--- config.mk ---
export PLATFORM = asap7
export DESIGN_NAME = qs_rcv
export DESIGN_NICKNAME = d
export VERILOG_FILES = /design/src/rtl/qs_pkg.sv /design/src/rtl/qs_rcv_fifo.sv /design/src/rtl/qs_rcv.sv
export SDC_FILE = /design/constraint.sdc
export NUM_CORES = 1
export LEC_CHECK = 0
export ABC_AREA = 1
export CAP_MARGIN = 20
export CORE_MARGIN = 1
export CORE_UTILIZATION = 55
export CORNER = TC
export CTS_BUF_LIST = BUFx2_ASAP7_75t_R
export CTS_CLUSTER_SIZE = 28
export DETAILED_ROUTE_END_ITERATION = 8
export DONT_BUFFER_PORTS = 1
export PLACE_DENSITY = 0.73
export RECOVER_POWER = 25
export REMOVE_ABC_BUFFERS = 1
export SYNTH_ARGS = -nofsm -noshare
export SYNTH_HDL_FRONTEND = slang
export SYNTH_SLANG_ARGS = --single-unit
--- constraint.sdc ---
# times in ps, capacitances in fF
create_clock -name clk -period 453 [get_ports clk]
set_clock_uncertainty 15 [all_clocks]
set_input_delay 22.65 -clock clk [delete_from_list [all_inputs] [get_ports clk]]
set_output_delay 22.65 -clock clk [all_outputs]
set_load 1 [all_outputs]
--- src/rtl/qs_pkg.sv ---
// qs_pkg: shared widths and types for the qs sort engine and its receive checker
//   W  : data word width
//   N  : maximum legal packet length in beats
//   LW : width of a saturating beat count (0..N+1)
package qs_pkg;
    localparam int W  = 8;
    localparam int N  = 8;
    localparam int LW = $clog2(N + 2);

    typedef enum logic {IDLE, PKT} qs_rcv_state_t;

    typedef struct packed {
        logic [LW-1:0] len;
        logic [W-1:0]  min;
        logic [W-1:0]  max;
        logic          ord;
        logic          frm;
        logic          eng;
    } qs_rcv_stat_t;
endpackage

--- src/rtl/qs_rcv_fifo.sv ---
// qs_rcv_fifo: flopped FIFO of status records with the head presented from storage
//   i_push/i_din : write request and record (ignored when full unless popping)
//   i_pop        : consume the head (ignored when empty)
//   o_full/o_empty, o_head : occupancy flags and current head record
module qs_rcv_fifo
    import qs_pkg::*;
#(
    parameter int DEPTH = 4
) (
    input  logic         clk,
    input  logic         rst,
    input  logic         i_push,
    input  qs_rcv_stat_t i_din,
    input  logic         i_pop,
    output logic         o_full,
    output logic         o_empty,
    output qs_rcv_stat_t o_head
);
    localparam int AW = $clog2(DEPTH);

    qs_rcv_stat_t r_mem [DEPTH];
    logic [AW:0]  r_wr;
    logic [AW:0]  r_rd;
    logic         w_do_push;
    logic         w_do_pop;

    // Extra pointer MSB is a wrap bit: equal index with differing wrap means full.
    assign o_full    = (r_wr[AW] != r_rd[AW]) && (r_wr[AW-1:0] == r_rd[AW-1:0]);
    assign o_empty   = (r_wr == r_rd);
    assign w_do_pop  = i_pop && !o_empty;
    // A pop frees the head slot in the same edge, so a full FIFO can still accept.
    assign w_do_push = i_push && (!o_full || w_do_pop);
    assign o_head    = r_mem[r_rd[AW-1:0]];

    always_ff @(posedge clk or posedge rst) begin
        if (rst) begin
            r_wr <= '0;
            r_rd <= '0;
            for (int i = 0; i < DEPTH; i++) r_mem[i] <= '0;
        end else begin
            if (w_do_push) begin
                r_mem[r_wr[AW-1:0]] <= i_din;
                r_wr                <= r_wr + 1'b1;
            end
            if (w_do_pop) r_rd <= r_rd + 1'b1;
        end
    end
endmodule

--- src/rtl/qs_rcv.sv ---
// qs_rcv: receive-side framing/order checker queuing one status record per packet
//   in_*            : beat stream from the sort engine, no backpressure
//   stat_rdy        : consumer accepts the status head
//   stat_*_r        : status FIFO head {len, min, max, ord/frm/eng errors}
//   stray_r         : one-cycle pulse, non-sop beat seen while idle was dropped
//   ovf_r           : sticky, a status record was lost
//   busy_r          : a packet is open
module qs_rcv #(
    parameter int  W          = qs_pkg::W,
    parameter int  N          = qs_pkg::N,
    parameter int  STAT_DEPTH = 4,
    localparam int LW         = $clog2(N + 2)
) (
    input  logic          clk,
    input  logic          rst,
    input  logic          in_vld,
    input  logic          in_sop,
    input  logic          in_eop,
    input  logic          in_err,
    input  logic [W-1:0]  in_dat,
    input  logic          stat_rdy,
    output logic          stat_vld_r,
    output logic [LW-1:0] stat_len_r,
    output logic [W-1:0]  stat_min_r,
    output logic [W-1:0]  stat_max_r,
    output logic          stat_ord_err_r,
    output logic          stat_frm_err_r,
    output logic          stat_eng_err_r,
    output logic          stray_r,
    output logic          ovf_r,
    output logic          busy_r
);
    import qs_pkg::*;

    qs_rcv_state_t r_state;
    qs_rcv_state_t w_state;
    logic [LW-1:0] r_len;
    logic [LW-1:0] w_len;
    logic [W-1:0]  r_min;
    logic [W-1:0]  w_min;
    logic [W-1:0]  r_last;
    logic [W-1:0]  w_last;
    logic          r_ord;
    logic          w_ord;
    logic          r_frm;
    logic          w_frm;
    logic          r_eng;
    logic          w_eng;
    logic          r_hold_vld;
    qs_rcv_stat_t  r_hold;
    logic          r_stray;
    logic          r_ovf;
    logic          w_done;
    logic          w_hold_ld;
    logic          w_stray;
    qs_rcv_stat_t  w_rec;
    qs_rcv_stat_t  w_fresh;
    logic          w_push;
    qs_rcv_stat_t  w_din;
    logic          w_pop;
    logic          w_full;
    logic          w_empty;
    logic          w_ovf;
    qs_rcv_stat_t  w_head;

    // Record for a packet that both starts and ends on the current beat.
    assign w_fresh = '{len: LW'(1), min: in_dat, max: in_dat, ord: 1'b0, frm: 1'b0, eng: in_err};

    always_comb begin
        w_state   = r_state;
        w_len     = r_len;
        w_min     = r_min;
        w_last    = r_last;
        w_ord     = r_ord;
        w_frm     = r_frm;
        w_eng     = r_eng;
        w_done    = 1'b0;
        w_hold_ld = 1'b0;
        w_stray   = 1'b0;
        // Default record closes the open packet as restarted (frm forced).
        w_rec     = '{len: r_len, min: r_min, max: r_last, ord: r_ord, frm: 1'b1, eng: r_eng};
        if (in_vld && in_sop) begin
            w_len     = LW'(1);
            w_min     = in_dat;
            w_last    = in_dat;
            w_ord     = 1'b0;
            w_frm     = 1'b0;
            w_eng     = in_err;
            w_state   = in_eop ? IDLE : PKT;
            w_done    = (r_state == PKT) || in_eop;
            // Restart plus single-beat packet: the second record waits one cycle.
            w_hold_ld = (r_state == PKT) && in_eop;
            if (r_state == IDLE) w_rec = w_fresh;
        end else if (in_vld && r_state == PKT) begin
            w_len   = (r_len > LW'(N)) ? r_len : r_len + LW'(1);
            w_ord   = r_ord | (in_dat < r_last);
            w_frm   = r_frm | (w_len > LW'(N));
            w_eng   = r_eng | in_err;
            w_last  = in_dat;
            w_state = in_eop ? IDLE : PKT;
            w_done  = in_eop;
            w_rec   = '{len: w_len, min: r_min, max: in_dat, ord: w_ord, frm: w_frm, eng: w_eng};
        end else begin
            w_stray = in_vld;
        end
    end

    // The held record always goes first; a completion colliding with it is lost.
    assign w_push = r_hold_vld | w_done;
    assign w_din  = r_hold_vld ? r_hold : w_rec;
    assign w_pop  = !w_empty && stat_rdy;
    assign w_ovf  = (w_push && w_full && !w_pop) || (r_hold_vld && w_done);

    always_ff @(posedge clk or posedge rst) begin
        if (rst) begin
            r_state    <= IDLE;
            r_len      <= '0;
            r_min      <= '0;
            r_last     <= '0;
            r_ord      <= 1'b0;
            r_frm      <= 1'b0;
            r_eng      <= 1'b0;
            r_hold_vld <= 1'b0;
            r_hold     <= '0;
            r_stray    <= 1'b0;
            r_ovf      <= 1'b0;
        end else begin
            r_state    <= w_state;
            r_len      <= w_len;
            r_min      <= w_min;
            r_last     <= w_last;
            r_ord      <= w_ord;
            r_frm      <= w_frm;
            r_eng      <= w_eng;
            r_hold_vld <= w_hold_ld;
            if (w_hold_ld) r_hold <= w_fresh;
            r_stray    <= w_stray;
            r_ovf      <= r_ovf | w_ovf;
        end
    end

    qs_rcv_fifo #(.DEPTH(STAT_DEPTH)) u_fifo (
        .clk     (clk),
        .rst     (rst),
        .i_push  (w_push),
        .i_din   (w_din),
        .i_pop   (w_pop),
        .o_full  (w_full),
        .o_empty (w_empty),
        .o_head  (w_head)
    );

    assign stat_vld_r     = !w_empty;
    assign stat_len_r     = w_head.len;
    assign stat_min_r     = w_head.min;
    assign stat_max_r     = w_head.max;
    assign stat_ord_err_r = w_head.ord;
    assign stat_frm_err_r = w_head.frm;
    assign stat_eng_err_r = w_head.eng;
    assign stray_r        = r_stray;
    assign ovf_r          = r_ovf;
    assign busy_r         = (r_state == PKT);
endmodule

Word level (Yosys, flattened, before mapping). Cells that the tools add are included.

Flip-flop bits (word level): 135. Latch bits: 0. RAM bits: 0. Bits in read-only memories: 0. Input port bits: 15. Memories: 0.

Add/subtract/negate cells: 3. Multiply operators: 0. Divide/modulo/power cells: 0. Magnitude comparators: 6. Equal/unequal tests: 3. Shift operators: 0. Mux-type cells: 29. Bitwise logic cells: 7. Reductions and logical operators: 18.

Operator list (number): 23-bit 2-to-1 mux (7); 92-bit bitwise mux (1); 23-bit binary-select mux with 2-bit select (1); 23-bit demux with 2-bit select (1); 8-bit 2-to-1 mux (2); 1-bit 2-to-1 mux (14); 4-bit 2-to-1 mux (3); 1-bit logical AND (11); 4-bit greater-than comparator (second input constant) (2); 8-bit less-than comparator (1); 3-bit by 1-bit adder with 3-bit output (second input constant) (2); 3-bit greater-or-equal comparator (second input constant) (2); 2-bit NOT with 3-bit output (2); 1-bit bitwise OR (5); 4-bit by 1-bit adder with 4-bit output (second input constant) (1); 3-bit equality test (1); 1-bit zero test (3); 1-bit logical OR (3); 3-bit by 1-bit less-than comparator with 1-bit output (second input constant) (1); 2-bit equality test (1); 2-bit nonzero test (1); 1-bit inequality test (1).

Logic depth before layout (Yosys ltp). Gate-level depths: netlist (run 1).

Word-level depth: 8. Gate-level depth with buffers: 10. Mapped depth without buffers: 8.

Hierarchy. From an unflattened synthesis (run 1), not the netlist that was laid out.

Cell total of the unflattened synthesis: 983. Area, all modules: 136.119 µm².

Modules (own cells, without submodules): qs_rcv_fifo (instances 1, cells each 701, area an instance 99.538 µm², seq. area each 37.150 µm²); qs_rcv (instances 1, cells each 282, area an instance 36.581 µm², seq. area each 14.026 µm²).

Worst setup path after synthesis (run 1). OpenSTA, ideal clock, no wires.

Path type: flip-flop to flip-flop. From: register u_fifo.r_wr[0]. To: register u_fifo.r_mem[20] (netlist bit). Library setup time: 8.5 ps. Data arrival time: 297.0 ps. Required time: 429.5 ps. Setup slack: 132.5 ps. Cell stages (with the launch flop): 10. Buffers on the path: 2. Path through: DFFASRHQNx1 -> XOR2x2 -> NOR2x1 -> NAND2x1 -> OAI21x1 -> NOR2x1 -> BUFx6f -> BUFx6f -> NOR2x1 -> AO21x2.

Cells in the longest elaborated chain, start to end: 6. Elaborated cells between the ends (all ways): 16.

RTL lines: start, declared (line qs_rcv_fifo.sv:22) `logic [AW:0] r_wr;`; start signal, assigned (line qs_rcv_fifo.sv:43) `r_wr <= r_wr + 1'b1;`; 2-bit NOT with 3-bit output (not written as such) / 3-bit equality test (equally long branches) (line qs_rcv_fifo.sv:42, qs_rcv_fifo.sv:29); 3-bit greater-or-equal comparator (not written as such), or another cell as far along (line qs_rcv_fifo.sv:42) `r_mem[r_wr[AW-1:0]] <= i_din;`; 1-bit logical AND, on equally long branches (line qs_rcv_fifo.sv:42, qs_rcv.sv:111); 23-bit 2-to-1 mux (not written as such) / 1-bit logical AND (equally long branches) (line qs_rcv_fifo.sv:42, qs_rcv_fifo.sv:30); 23-bit demux with 2-bit select / 1-bit logical OR (equally long branches) (line qs_rcv_fifo.sv:42, qs_rcv_fifo.sv:32); 92-bit bitwise mux / 1-bit logical AND (equally long branches) (line qs_rcv_fifo.sv:42, qs_rcv_fifo.sv:32); end signal, assigned by index (line qs_rcv_fifo.sv:42); end, declared (line qs_rcv_fifo.sv:21) `qs_rcv_stat_t r_mem [DEPTH];`.

Several ways; a longest one is shown, not always the timed one. A chain may end at the register's enable or synchronous reset.

Final worst setup path (run 1).
From: register u_fifo.r_rd[0]. To: output port stat_len_r[1].

Cells in the longest elaborated chain, start to end: 4.

RTL lines: start, declared (line qs_rcv_fifo.sv:23) `logic [AW:0] r_rd;`; start signal, assigned (line qs_rcv_fifo.sv:45) `if (w_do_pop) r_rd <= r_rd + 1'b1;`; 2-bit NOT with 3-bit output (not written as such) (line qs_rcv_fifo.sv:33) `assign o_head = r_mem[r_rd[AW-1:0]];`; 23-bit binary-select mux with 2-bit select (line qs_rcv_fifo.sv:33); 23-bit 2-to-1 mux (not written as such) (2 in a row) (line qs_rcv_fifo.sv:33); end, declared (line qs_rcv.sv:23) `output logic [LW-1:0] stat_len_r,`.

No other way between the ends. The select of a mux whose other input is x is not followed.

==> flow_metrics.tcl, run 1 <==
set metrics [dict create \
    start_kind "flip-flop" \
    cts.sinks 135 \
    critical_path_arrival_ps 380 \
    cp_slowest_cell "DFFASRHQNx1" \
    yosys-top-cells-area "DFFASRHQNx1, AO21x1, NAND2x1" \
    synth_top_area_frac 0.4331 \
    fin_area_um2 132.9 \
    die_h_um 16.66 \
    seq_area_um2 51.18 \
    wire_per_inst_um 1.922 \
    max_stage_delay_ps 70 \
    numPortBuffers 0 \
    dp.cells 1035 \
    start_util 0.5663 \
    dr.pass1.iters 4 \
    remaining_drc_errors 0 \
    reg2reg_from "u_fifo.r_wr[0]$_DFFE_PP0P_" \
    clk_latency_ps 85 \
    fin_nets 1055 \
    drt-total-wl_um 2228 \
    rr_worst_depth 9 \
    drtIter0Drc 183 \
    antenna_cells 0 \
    layout_setup_ws_ps 35.43 \
    slew_headroom -0.4542 \
    fmax_ghz 2.395 \
    report.final.hold_viol_count 0 \
    syn_to_final_growth_pct 12.50 \
    clk_transition_reported_paths_ps 41 \
    end_kind "output port" \
    clock-root-buffer "BUFx2" \
    hold_class "in -> reg" \
    cts_buffer_depth 2 \
    num_io_pins 42 \
    ys_ff_latch 135 \
    status "complete, but fails checks" \
    fin_tns_setup_ps 0 \
    cts_tree "done" \
    numCtsBuffers 17 \
    netlist_area_um2 118.2 \
    fin_util 0.6371 \
    grt_use_total 0.09950 \
    critPathMaxFanout 46 \
    path_class "reg -> out" \
    finalSetupViolations 0 \
    fillCellCount 1140 \
    row_count 53 \
    drive_gt1_frac 0.2251 \
    die_area_um2 277.5 \
    async_flop_share 1.000 \
    hold_slack_ps 5.651 \
    cpLargestDelayFamily "buffers and inverters" \
    synth.largest_area_cell "DFFASRHQNx1" \
    endpoint "stat_len_r[1]" \
    dr_total_vias 7949 \
    cellLeakagePower_nw 82.29 \
    grt_max_degree 91 \
    r2r-end "u_fifo.r_mem[35]$_DFFE_PP0P_" \
    violations "slew limit" \
    cap_viol_max_count 0 \
    cts_resized 0 \
    avgViaCountPerCell 6.858 \
    dpl.hpwl_um 1401 \
    die_width_um 16.66 \
    grt_pass1_wl_um 3595 \
    cp_data_required_time_ps 415 \
    rsz0062_at_grt "no" \
    yosysMostFrequentCell "AO21x1" \
    overflow 0 \
    postSynthCellCount 839 \
    postCtsSetupRepairBufs 0 \
    critPathLaunch "u_fifo.r_rd[0]$_DFFE_PP0P_" \
    syn_area_per_cell_um2 0.1408 \
    peakVddDrop_mv 3.479 \
    r2r_slack_ps 60 \
    crit_buf_inv 3 \
    fin_cells 1159 \
    ys_top_cells_by_count "AO21x1, DFFASRHQNx1, NAND2x1, NOR2x1, NAND3x1" \
    yosysSeqAreaShare 0.4331 \
    crit_chain "BUFx3, INVx2, BUFx3, AO21x1, AO21x1, NAND2x1" \
    multi_input_area_um2 59.59 \
    gp_congestion 0.5504 \
    period_needed_ps 417.6 \
    core_um2 208.6 \
    drv_slew 91 \
    dpl_cell_area_um2 123.9 \
    tightest_slew_ps 465.3 \
    path_depth 6 \
    htreeDepth 4 \
    first_global_vias 7020 \
    dp_slack_ps 84.95 \
    synth_cell_types 30 \
    ant_nets 0 \
    synthFlopType "DFFASRHQNx1" \
    total_power_mw 1.630 \
    fin_crit_sh 0.9218 \
    power_density_nw_per_um2 12260 \
    yosysWarningCount 1 \
]
final cells by class:
cell class	count	share of cell area
Clock buffer	18	0.009872
Clock inverter	14	0.008007
Inverter	45	0.01590
Multi-Input combinational cell	594	0.4483
Sequential cell	135	0.3850
Tap cell	106	0.02325
Tie cell	135	0.04442
Timing Repair Buffer	112	0.06526
metal layers:
metal	track usage	vias to the layer above	wire, µm
M7	0	-	0
M6	0	0	0
M5	0.01857	0	29
M4	0.02480	38	219
M3	0.1948	442	1103
M2	0.2505	4448	875
M1	-	3021	-
cell usage in the layout (no fill, tap or decap):
| cell | instances |
|---|---|
| OA22x2 | 1 |
| INVx1 | 41 |
| XOR2x1 | 1 |
| OA21x2 | 26 |
| INVx3 | 4 |
| NOR2x1 | 97 |
| AOI21x1 | 20 |
| AO21x2 | 18 |
| NOR3x1 | 1 |
| TIEHIx1 | 135 |
| NAND2x1 | 119 |
| OR3x1 | 1 |
| INVx2 | 7 |
| BUFx3 | 15 |
| NOR2x2 | 3 |
| AND2x2 | 24 |
| AOI22x1 | 2 |
| NOR3x2 | 2 |
| XOR2x2 | 5 |
| NAND3x2 | 1 |
| BUFx2 | 111 |
| BUFx6f | 4 |
| DFFASRHQNx1 | 135 |
| OAI21x1 | 32 |
| OAI22x1 | 2 |
| INVx4 | 3 |
| AND3x1 | 2 |
| XNOR2x2 | 9 |
| INVx5 | 3 |
| AO21x1 | 184 |
| NAND3x1 | 44 |
| INVx6 | 1 |
flip-flops by register name (all words and copies together) (netlist names):
register,cells
u_fifo.r_mem,92
r_hold,10
r_last,8
r_min,8
r_len,4
u_fifo.r_rd,3
u_fifo.r_wr,3
busy_r,1
ovf_r,1
r_eng,1
r_frm,1
r_hold_vld,1
r_ord,1
stray_r,1
timing repair:
action	CTS	global route
endpoints found under the hold margin	205	11
hold buffers	89	3
endpoints found under the setup margin	0	0
worst min-delay path, delay by kind of cell:
| family | cells | cell delay [ps] |
|---|---|---|
| buffers and inverters | 2 | 42 |
| AOI/OAI and AO/OA | 3 | 31 |
| and+or+nand+nor | 2 | 26 |
cell families (layout without fill, tap and decap cells):
| kind of cell | after synthesis | in the layout | synth area share |
|---|---|---|---|
| AND/OR/NAND/NOR | 294 | 294 | 0.2521 |
| AO/OA/AOI/OAI | 285 | 285 | 0.2317 |
| flip-flops | 135 | 135 | 0.4331 |
| buffers and inverters | 109 | 189 | 0.06219 |
| XOR/XNOR | 15 | 15 | 0.02048 |
| other | 1 | 135 | 0.0003702 |
report_power, final:
part	switching, mW	total, mW	internal (mW)
registers	0.100	0.629	0.529
clock network	0.137	0.189	0.0521
logic	0.440	0.812	0.372
total	0.677	1.63	0.953
worst min-delay path by stage:
stage,from,endpoint,cells past startpoint
after floorplan,in_vld,stray_r$_DFF_PP0_,1
after global placement,in_vld,stray_r$_DFF_PP0_,1
after CTS,in_dat[3],u_fifo.r_mem[29]$_DFFE_PP0P_,5
final,in_dat[2],r_ord$_DFFE_PP0P_,7
after global routing,in_dat[2],r_ord$_DFFE_PP0P_,7
after detailed placement,in_vld,stray_r$_DFF_PP0_,1
(Power assumes the default switching activity.)
==> run 2, diff against run 1 <==
--- a/config.mk
+++ b/config.mk
@@ -14,6 +14,7 @@
 export CTS_CLUSTER_SIZE = 28
 export DETAILED_ROUTE_END_ITERATION = 8
 export DONT_BUFFER_PORTS = 1
+export GPL_TIMING_DRIVEN = 0
 export PLACE_DENSITY = 0.73
 export RECOVER_POWER = 25
 export REMOVE_ABC_BUFFERS = 1
==> run 2 against run 1 <==
  * The run now ends clean
  * Flip-flop and latch count did not move
  * Fmax shrank 5.4%
  * Sequential share of layout area is 0.62 points lower
  * Routed wire length rose by 3.0%
  * Register-to-register slack lost 48 ps
  * Clock power is 5% lower
  * Clock-buffer cell count up 2
  * Critical path type is now reg -> reg
  * Largest power group unchanged
==> flow_metrics.tcl, run 2 (synthesis gave the netlist of run 1 again) <==
set metrics [dict create \
    status "completed" \
    rsz0062_at_grt "no" \
    final_cell_mix "AO21x1, DFFASRHQNx1, TIEHIx1" \
    end_kind "flip-flop" \
    tightest_slew_ps 268.9 \
    report.final.hold_viol_count 0 \
    hp-start "in_dat[7]" \
    finalSetupViolations 0 \
    dr_wl_m3_um 1157 \
    switching_share 0.4059 \
    pwr-share-seq 0.375 \
    crit_top_cell "OAI21x1" \
    htreeDepth 4 \
    overflow 0 \
    first_global_vias 7124 \
    hold_class "in -> reg" \
    antenna_cells 0 \
    dr.pass1.iters 4 \
    final_common_cell "AO21x1" \
    die_area_um2 277.5 \
    crit_chain "INVx5, OAI21x1, OAI21x1, OAI21x1, NOR2x1, BUFx6f, BUFx10, NOR2x1, AO21x2" \
    ant_nets 0 \
    reg2reg_from "busy_r$_DFFE_PP0P_" \
    dpl_cell_area_um2 125.7 \
    avgViaCountPerCell 6.922 \
    fin_area_um2 135.1 \
    core_um2 208.6 \
    cts.sinks 135 \
    fin_crit_sh 0.9742 \
    wire_per_inst_um 1.983 \
    power_density_nw_per_um2 12520 \
    start_util 0.5663 \
    crit_buf_inv 3 \
    dpl.hpwl_um 1404 \
    path_class "reg -> reg" \
    fin_cells 1157 \
    route.m4.wl_um 242 \
    dr_total_vias 8009 \
    start_kind "flip-flop" \
    num_io_pins 42 \
    cp_slowest_cell "DFFASRHQNx1" \
    grt_max_degree 58 \
    fmax_ghz 2.266 \
    fin_tns_setup_ps 0 \
    max_stage_delay_ps 80 \
    fin_nets 1053 \
    drt-m2-wl_um 861 \
    p_int_mw 1.005 \
    drv_slew 0 \
    grt_pass1_wl_um 3684 \
    drtIter0Drc 153 \
    reg_top3 "u_fifo.r_mem (92), r_hold (10)" \
    critPathMaxFanout 15 \
    remaining_drc_errors 0 \
    largest_reg_flops 92 \
    clk_latency_ps 82 \
    grt_use_total 0.1024 \
    p_sw_uw 686.4 \
    gp_congestion 0.5434 \
    clock-root-buffer "BUFx2" \
    cp_data_required_time_ps 503 \
    peakVddDrop_mv 4.107 \
    syn_to_final_growth_pct 14.34 \
    hold_slack_ps 5.036 \
    comb_power_share 0.518 \
    numPortBuffers 0 \
    clkPwrFrac 0.107 \
    drt-total-wl_um 2294 \
    cap_viol_max_count 0 \
    numCtsBuffers 17 \
    cellLeakagePower_nw 85.90 \
    cts_buffer_depth 2 \
    fin_util 0.6475 \
    period_needed_ps 441.3 \
    regMostFlops "u_fifo.r_mem" \
    slew_headroom 0.1598 \
    die_width_um 16.66 \
    drive_gt1_frac 0.2245 \
    cts_tree "done" \
    clk_transition_reported_paths_ps 38 \
    dp.cells 1033 \
    cpLargestDelayFamily "compound AO/OA/AOI/OAI gates" \
    row_count 53 \
    critPathLaunch "busy_r$_DFFE_PP0P_" \
    critical_path_arrival_ps 492 \
    die_h_um 16.66 \
]
run 2: worst paths after layout:
check | to | slack (ps) | cells after the start
worst max-delay path | u_fifo.r_mem[12]$_DFFE_PP0P_ | 12 | 9
worst min-delay path | r_hold[10]$_DFFE_PP0P_ | 5 | 5
worst max register to register | u_fifo.r_mem[12]$_DFFE_PP0P_ | 12 | 9
worst min register to register | u_fifo.r_mem[87]$_DFFE_PP0P_ | 40 | 1
max in group asynchronous | u_fifo.r_mem[75]$_DFFE_PP0P_ | 131 | 7
min in group asynchronous | busy_r$_DFFE_PP0P_ | 10 | 5
run 2: stage by stage:
step | worst slack (ps) | total power [mW]
after CTS | 5.588 | 1.684
after global placement | -474.5 | 1.393
after floorplan | -353.7 | 1.321
after global routing | 0.7770 | 1.759
final | 11.68 | 1.691
after detailed placement | -108.9 | 1.473
run 2: area by class of cell:
| type | count | area [µm²] |
|---|---|---|
| Clock buffer | 20 | 1.458 |
| Tie cell | 135 | 5.905 |
| Multi-Input combinational cell | 596 | 60.17 |
| Timing Repair Buffer | 108 | 10.37 |
| Tap cell | 106 | 3.091 |
| Fill cell | 1113 | 73.54 |
| Clock inverter | 12 | 0.8019 |
| Sequential cell | 135 | 51.18 |
| Inverter | 45 | 2.129 |
run 2: what timing repair did:
item,in CTS,in global routing
endpoints found under the setup margin,117,27
pin swaps,2,1
gates cloned,2,0
setup buffers,4,6
gates resized for setup,3,0
hold endpoints to repair,223,0
hold buffers,80,0
run 2: metal layers:
metal  track usage  up-vias  part of all wire
M5         0.01567        0             0.014
M6               0        0                 0
M2          0.2550     4452              0.38
M3          0.2090      503              0.50
M4         0.02046       33              0.11
M1               -     3021                 -
M7               0        -                 0
run 2: power by group through the flow:
stage / registers (mW) / clock network [mW] / logic, mW
floorplan: 0.695 / 0 / 0.626
global placement: 0.711 / 0 / 0.682
detailed placement: 0.662 / 0 / 0.811
CTS: 0.644 / 0.181 / 0.859
global route: 0.644 / 0.193 / 0.922
finish: 0.634 / 0.180 / 0.876
run 2: worst register-to-register path, stage by stage, from the launching register on:
cell and delay (ps):
DFFASRHQNx1 80, INVx5 18, OAI21x1 60, OAI21x1 41
OAI21x1 38, NOR2x1 60, BUFx6f 43, BUFx10 35
NOR2x1 18, AO21x2 17
==> run 3, diff against run 2 <==
--- a/config.mk
+++ b/config.mk
@@ -20,4 +20,6 @@
 export REMOVE_ABC_BUFFERS = 1
 export SYNTH_ARGS = -nofsm -noshare
 export SYNTH_HDL_FRONTEND = slang
+export SYNTH_HIERARCHICAL = 1
+export SYNTH_MINIMUM_KEEP_SIZE = 0
 export SYNTH_SLANG_ARGS = --single-unit
==> run 3 against run 2 <==
  * Power rose by 14%
  * Utilization shrank 0.71 points
  * Final area is 14% higher
  * Worst hold slack improved by 5.2 ps
  * Fmax is 2.2% higher
  * First-iteration DRC count grew 7.8%
  * Global-route usage decreased by 0.15 points
  * Synthesized cell count increased by 17%
  * Flip-flop and latch count did not move
  * Clock-buffer cell count fell by 1
  * Worst setup slack improved by 9.6 ps
  * Register-to-register slack better by 9.6 ps
  * Critical path type unchanged
  * Critical endpoint is now u_fifo/r_mem[80]$_DFFE_PP0P_
==> flow_metrics.tcl, run 3 <==
set metrics [dict create \
    status "completed" \
    dpl.hpwl_um 1753 \
    rr_worst_depth 12 \
    clk_transition_reported_paths_ps 39 \
    reg_top3 "u_fifo/r_mem (92), r_hold (10)" \
    synthFlopType "DFFASRHQNx1" \
    die_area_um2 314.4 \
    clk_latency_ps 85 \
    grt_max_degree 47 \
    fin_crit_sh 0.9530 \
    largest_reg_flops 92 \
    yosys-top-cells-area "DFFASRHQNx1, OAI21x1, NAND3x1" \
    final_cell_mix "DFFASRHQNx1, TIEHIx1, AO21x1" \
    cts_tree "done" \
    wire_per_inst_um 1.933 \
    die_h_um 17.73 \
    drt-total-wl_um 2525 \
    peakVddDrop_mv 5.135 \
    antenna_cells 0 \
    cts_buffer_depth 2 \
    syn_to_final_growth_pct 13.39 \
    whs_path_depth 6 \
    ys_ff_latch 135 \
    remaining_drc_errors 0 \
    num_io_pins 42 \
    fin_nets 1194 \
    critical_path_arrival_ps 482 \
    avgViaCountPerCell 6.737 \
    p_int_mw 1.017 \
    start_util 0.5648 \
    end_kind "flip-flop" \
    dp_slack_ps -131.6 \
    finalSetupViolations 0 \
    grt_pass1_wl_um 4173 \
    yosysWarningCount 33 \
    power_density_nw_per_um2 12460 \
    p_sw_uw 906.9 \
    die_width_um 17.73 \
    report.final.hold_viol_count 0 \
    core_um2 241.0 \
    pwr-share-seq 0.302 \
    async_flop_share 1.000 \
    cp_data_required_time_ps 503 \
    grt_use_total 0.1009 \
    clock-root-buffer "BUFx2" \
    start_kind "flip-flop" \
    ys_top_cells_by_count "DFFASRHQNx1, AO21x1, INVx1, OAI21x1, NAND2x1" \
    layout_setup_ws_ps 21.31 \
    fmax_ghz 2.316 \
    slew_headroom 0.3416 \
    yosysMostFrequentCell "DFFASRHQNx1" \
    row_count 57 \
    cap_viol_max_count 0 \
    dp.cells 1176 \
    hold_class "in -> reg" \
    drtIter0Drc 165 \
    period_needed_ps 431.7 \
    htreeDepth 4 \
    syn_area_per_cell_um2 0.1385 \
    synth_cell_types 32 \
    rsz0062_at_grt "no" \
    fin_cells 1306 \
    gp_congestion 0.5287 \
    tightest_slew_ps 210.7 \
    numCtsBuffers 17 \
    netlist_area_um2 136.1 \
    numPortBuffers 0 \
    cellLeakagePower_nw 100.7 \
    yosysSeqAreaShare 0.3760 \
    dr.pass1.iters 3 \
    ant_nets 0 \
    drv_slew 0 \
    dr_total_vias 8798 \
    synth.largest_area_cell "DFFASRHQNx1" \
    regMostFlops "u_fifo/r_mem" \
    clkPwrFrac 0.100 \
    synth_top_area_frac 0.3760 \
    switching_share 0.4715 \
    critPathMaxFanout 10 \
    first_global_vias 8345 \
    path_class "reg -> reg" \
    comb_power_share 0.598 \
    overflow 0 \
    cts.sinks 135 \
    postSynthCellCount 983 \
    drive_gt1_frac 0.2206 \
]
[run 3: cell types whose count changed after synthesis, sizes merged, moves of 9 or more]
cell / change
NOR2: -46
NAND2: +20
AND2: -9
NAND3: +48
BUF: +32
AND3: +12
AOI21: -13
OA21: -14
OAI21: +91
AO21: -68
INV: +90
[run 3: final cells by class]
| class | instances | area, µm² |
|---|---|---|
| Timing Repair Buffer | 140 | 15.48 |
| Sequential cell | 135 | 51.18 |
| Inverter | 135 | 6.007 |
| Fill cell | 1287 | 86.66 |
| Clock inverter | 13 | 1.021 |
| Tie cell | 135 | 5.905 |
| Clock buffer | 19 | 1.385 |
| Multi-Input combinational cell | 615 | 70.04 |
| Tap cell | 114 | 3.324 |
[run 3: worst max-delay path, stage by stage (launching register included)]
cell and delay [ps]:
DFFASRHQNx1 90, AO21x2 40, INVx1 23, AO21x1 33, OR2x2 27, INVx1 11, AOI21x1 19, BUFx10 31
BUFx10 29, BUFx10 29, BUFx6f 26, NAND3x1 13, NAND2x1 16
[run 3: power by group through the flow]
stage | sequential, mW | combinational, mW | clock [mW]
floorplan | 0.608 | 0.871 | 0
global placement | 0.627 | 0.977 | 0
detailed placement | 0.608 | 1.11 | 0
CTS | 0.581 | 1.16 | 0.193
global route | 0.590 | 1.21 | 0.205
finish | 0.581 | 1.15 | 0.193
[run 3: path summary, 6_finish.rpt]
check                                   startpoint                      endpoint  slack (ps)
worst max-delay path            busy_r$_DFFE_PP0P_  u_fifo/r_mem[80]$_DFFE_PP0P_          21
worst min-delay path                     in_dat[4]          r_min[4]$_DFFE_PP0P_          10
worst max register to register  busy_r$_DFFE_PP0P_  u_fifo/r_mem[80]$_DFFE_PP0P_          21
worst min register to register   r_ord$_DFFE_PP0P_             r_ord$_DFFE_PP0P_          40
max in group asynchronous                      rst  u_fifo/r_mem[41]$_DFFE_PP0P_         142
min in group asynchronous                      rst  u_fifo/r_mem[50]$_DFFE_PP0P_          55
[run 3: through the flow]
| stage | total power, mW | hold WS [ps] | utilization | area, µm² | TNS, ps |
|---|---|---|---|---|---|
| 6_report | 1.924 | 10.22 | 0.6404 | 154.3 | 0 |
| 5_1_grt | 2.001 | 5.611 | 0.6404 | 154.3 | 0 |
| 4_1_cts | 1.933 | 0.4125 | 0.6417 | 154.7 | 0 |
| 3_5_place_dp | 1.718 | 5.742 | 0.6022 | 145.1 | -7826 |
| 3_3_place_gp | 1.604 | 5.392 | 0.5658 | 136.4 | -71382 |
| 2_1_floorplan | 1.478 | 4.872 | - | 133.0 | -54494 |
[run 3: cell families (layout without fill, tap and decap cells)]
kind of cell,Yosys count,after routing,share of synthesized area
flops,135,135,0.3760
other cells,2,135,0.0006427
xor+xnor,14,14,0.01671
compound gates,283,283,0.2139
buf+inv,231,307,0.1089
simple gates,318,318,0.2838
[run 3: repair_timing]
item / in CTS / in global routing
hold buffers: 88 / 3
setup buffers: 7 / 0
endpoints found under the setup margin: 115 / 0
hold endpoints to repair: 263 / 3
gates resized for setup: 2 / 0
[run 3: layer usage]
| layer | GRT usage | wire length (µm) | vias to the layer above |
|---|---|---|---|
| M1 | - | - | 3361 |
| M2 | 0.2307 | 877 | 4948 |
| M3 | 0.2219 | 1373 | 449 |
| M4 | 0.01920 | 243 | 40 |
| M5 | 0.01679 | 31 | 0 |
| M6 | 0 | 0 | 0 |
| M7 | 0 | 0 | - |
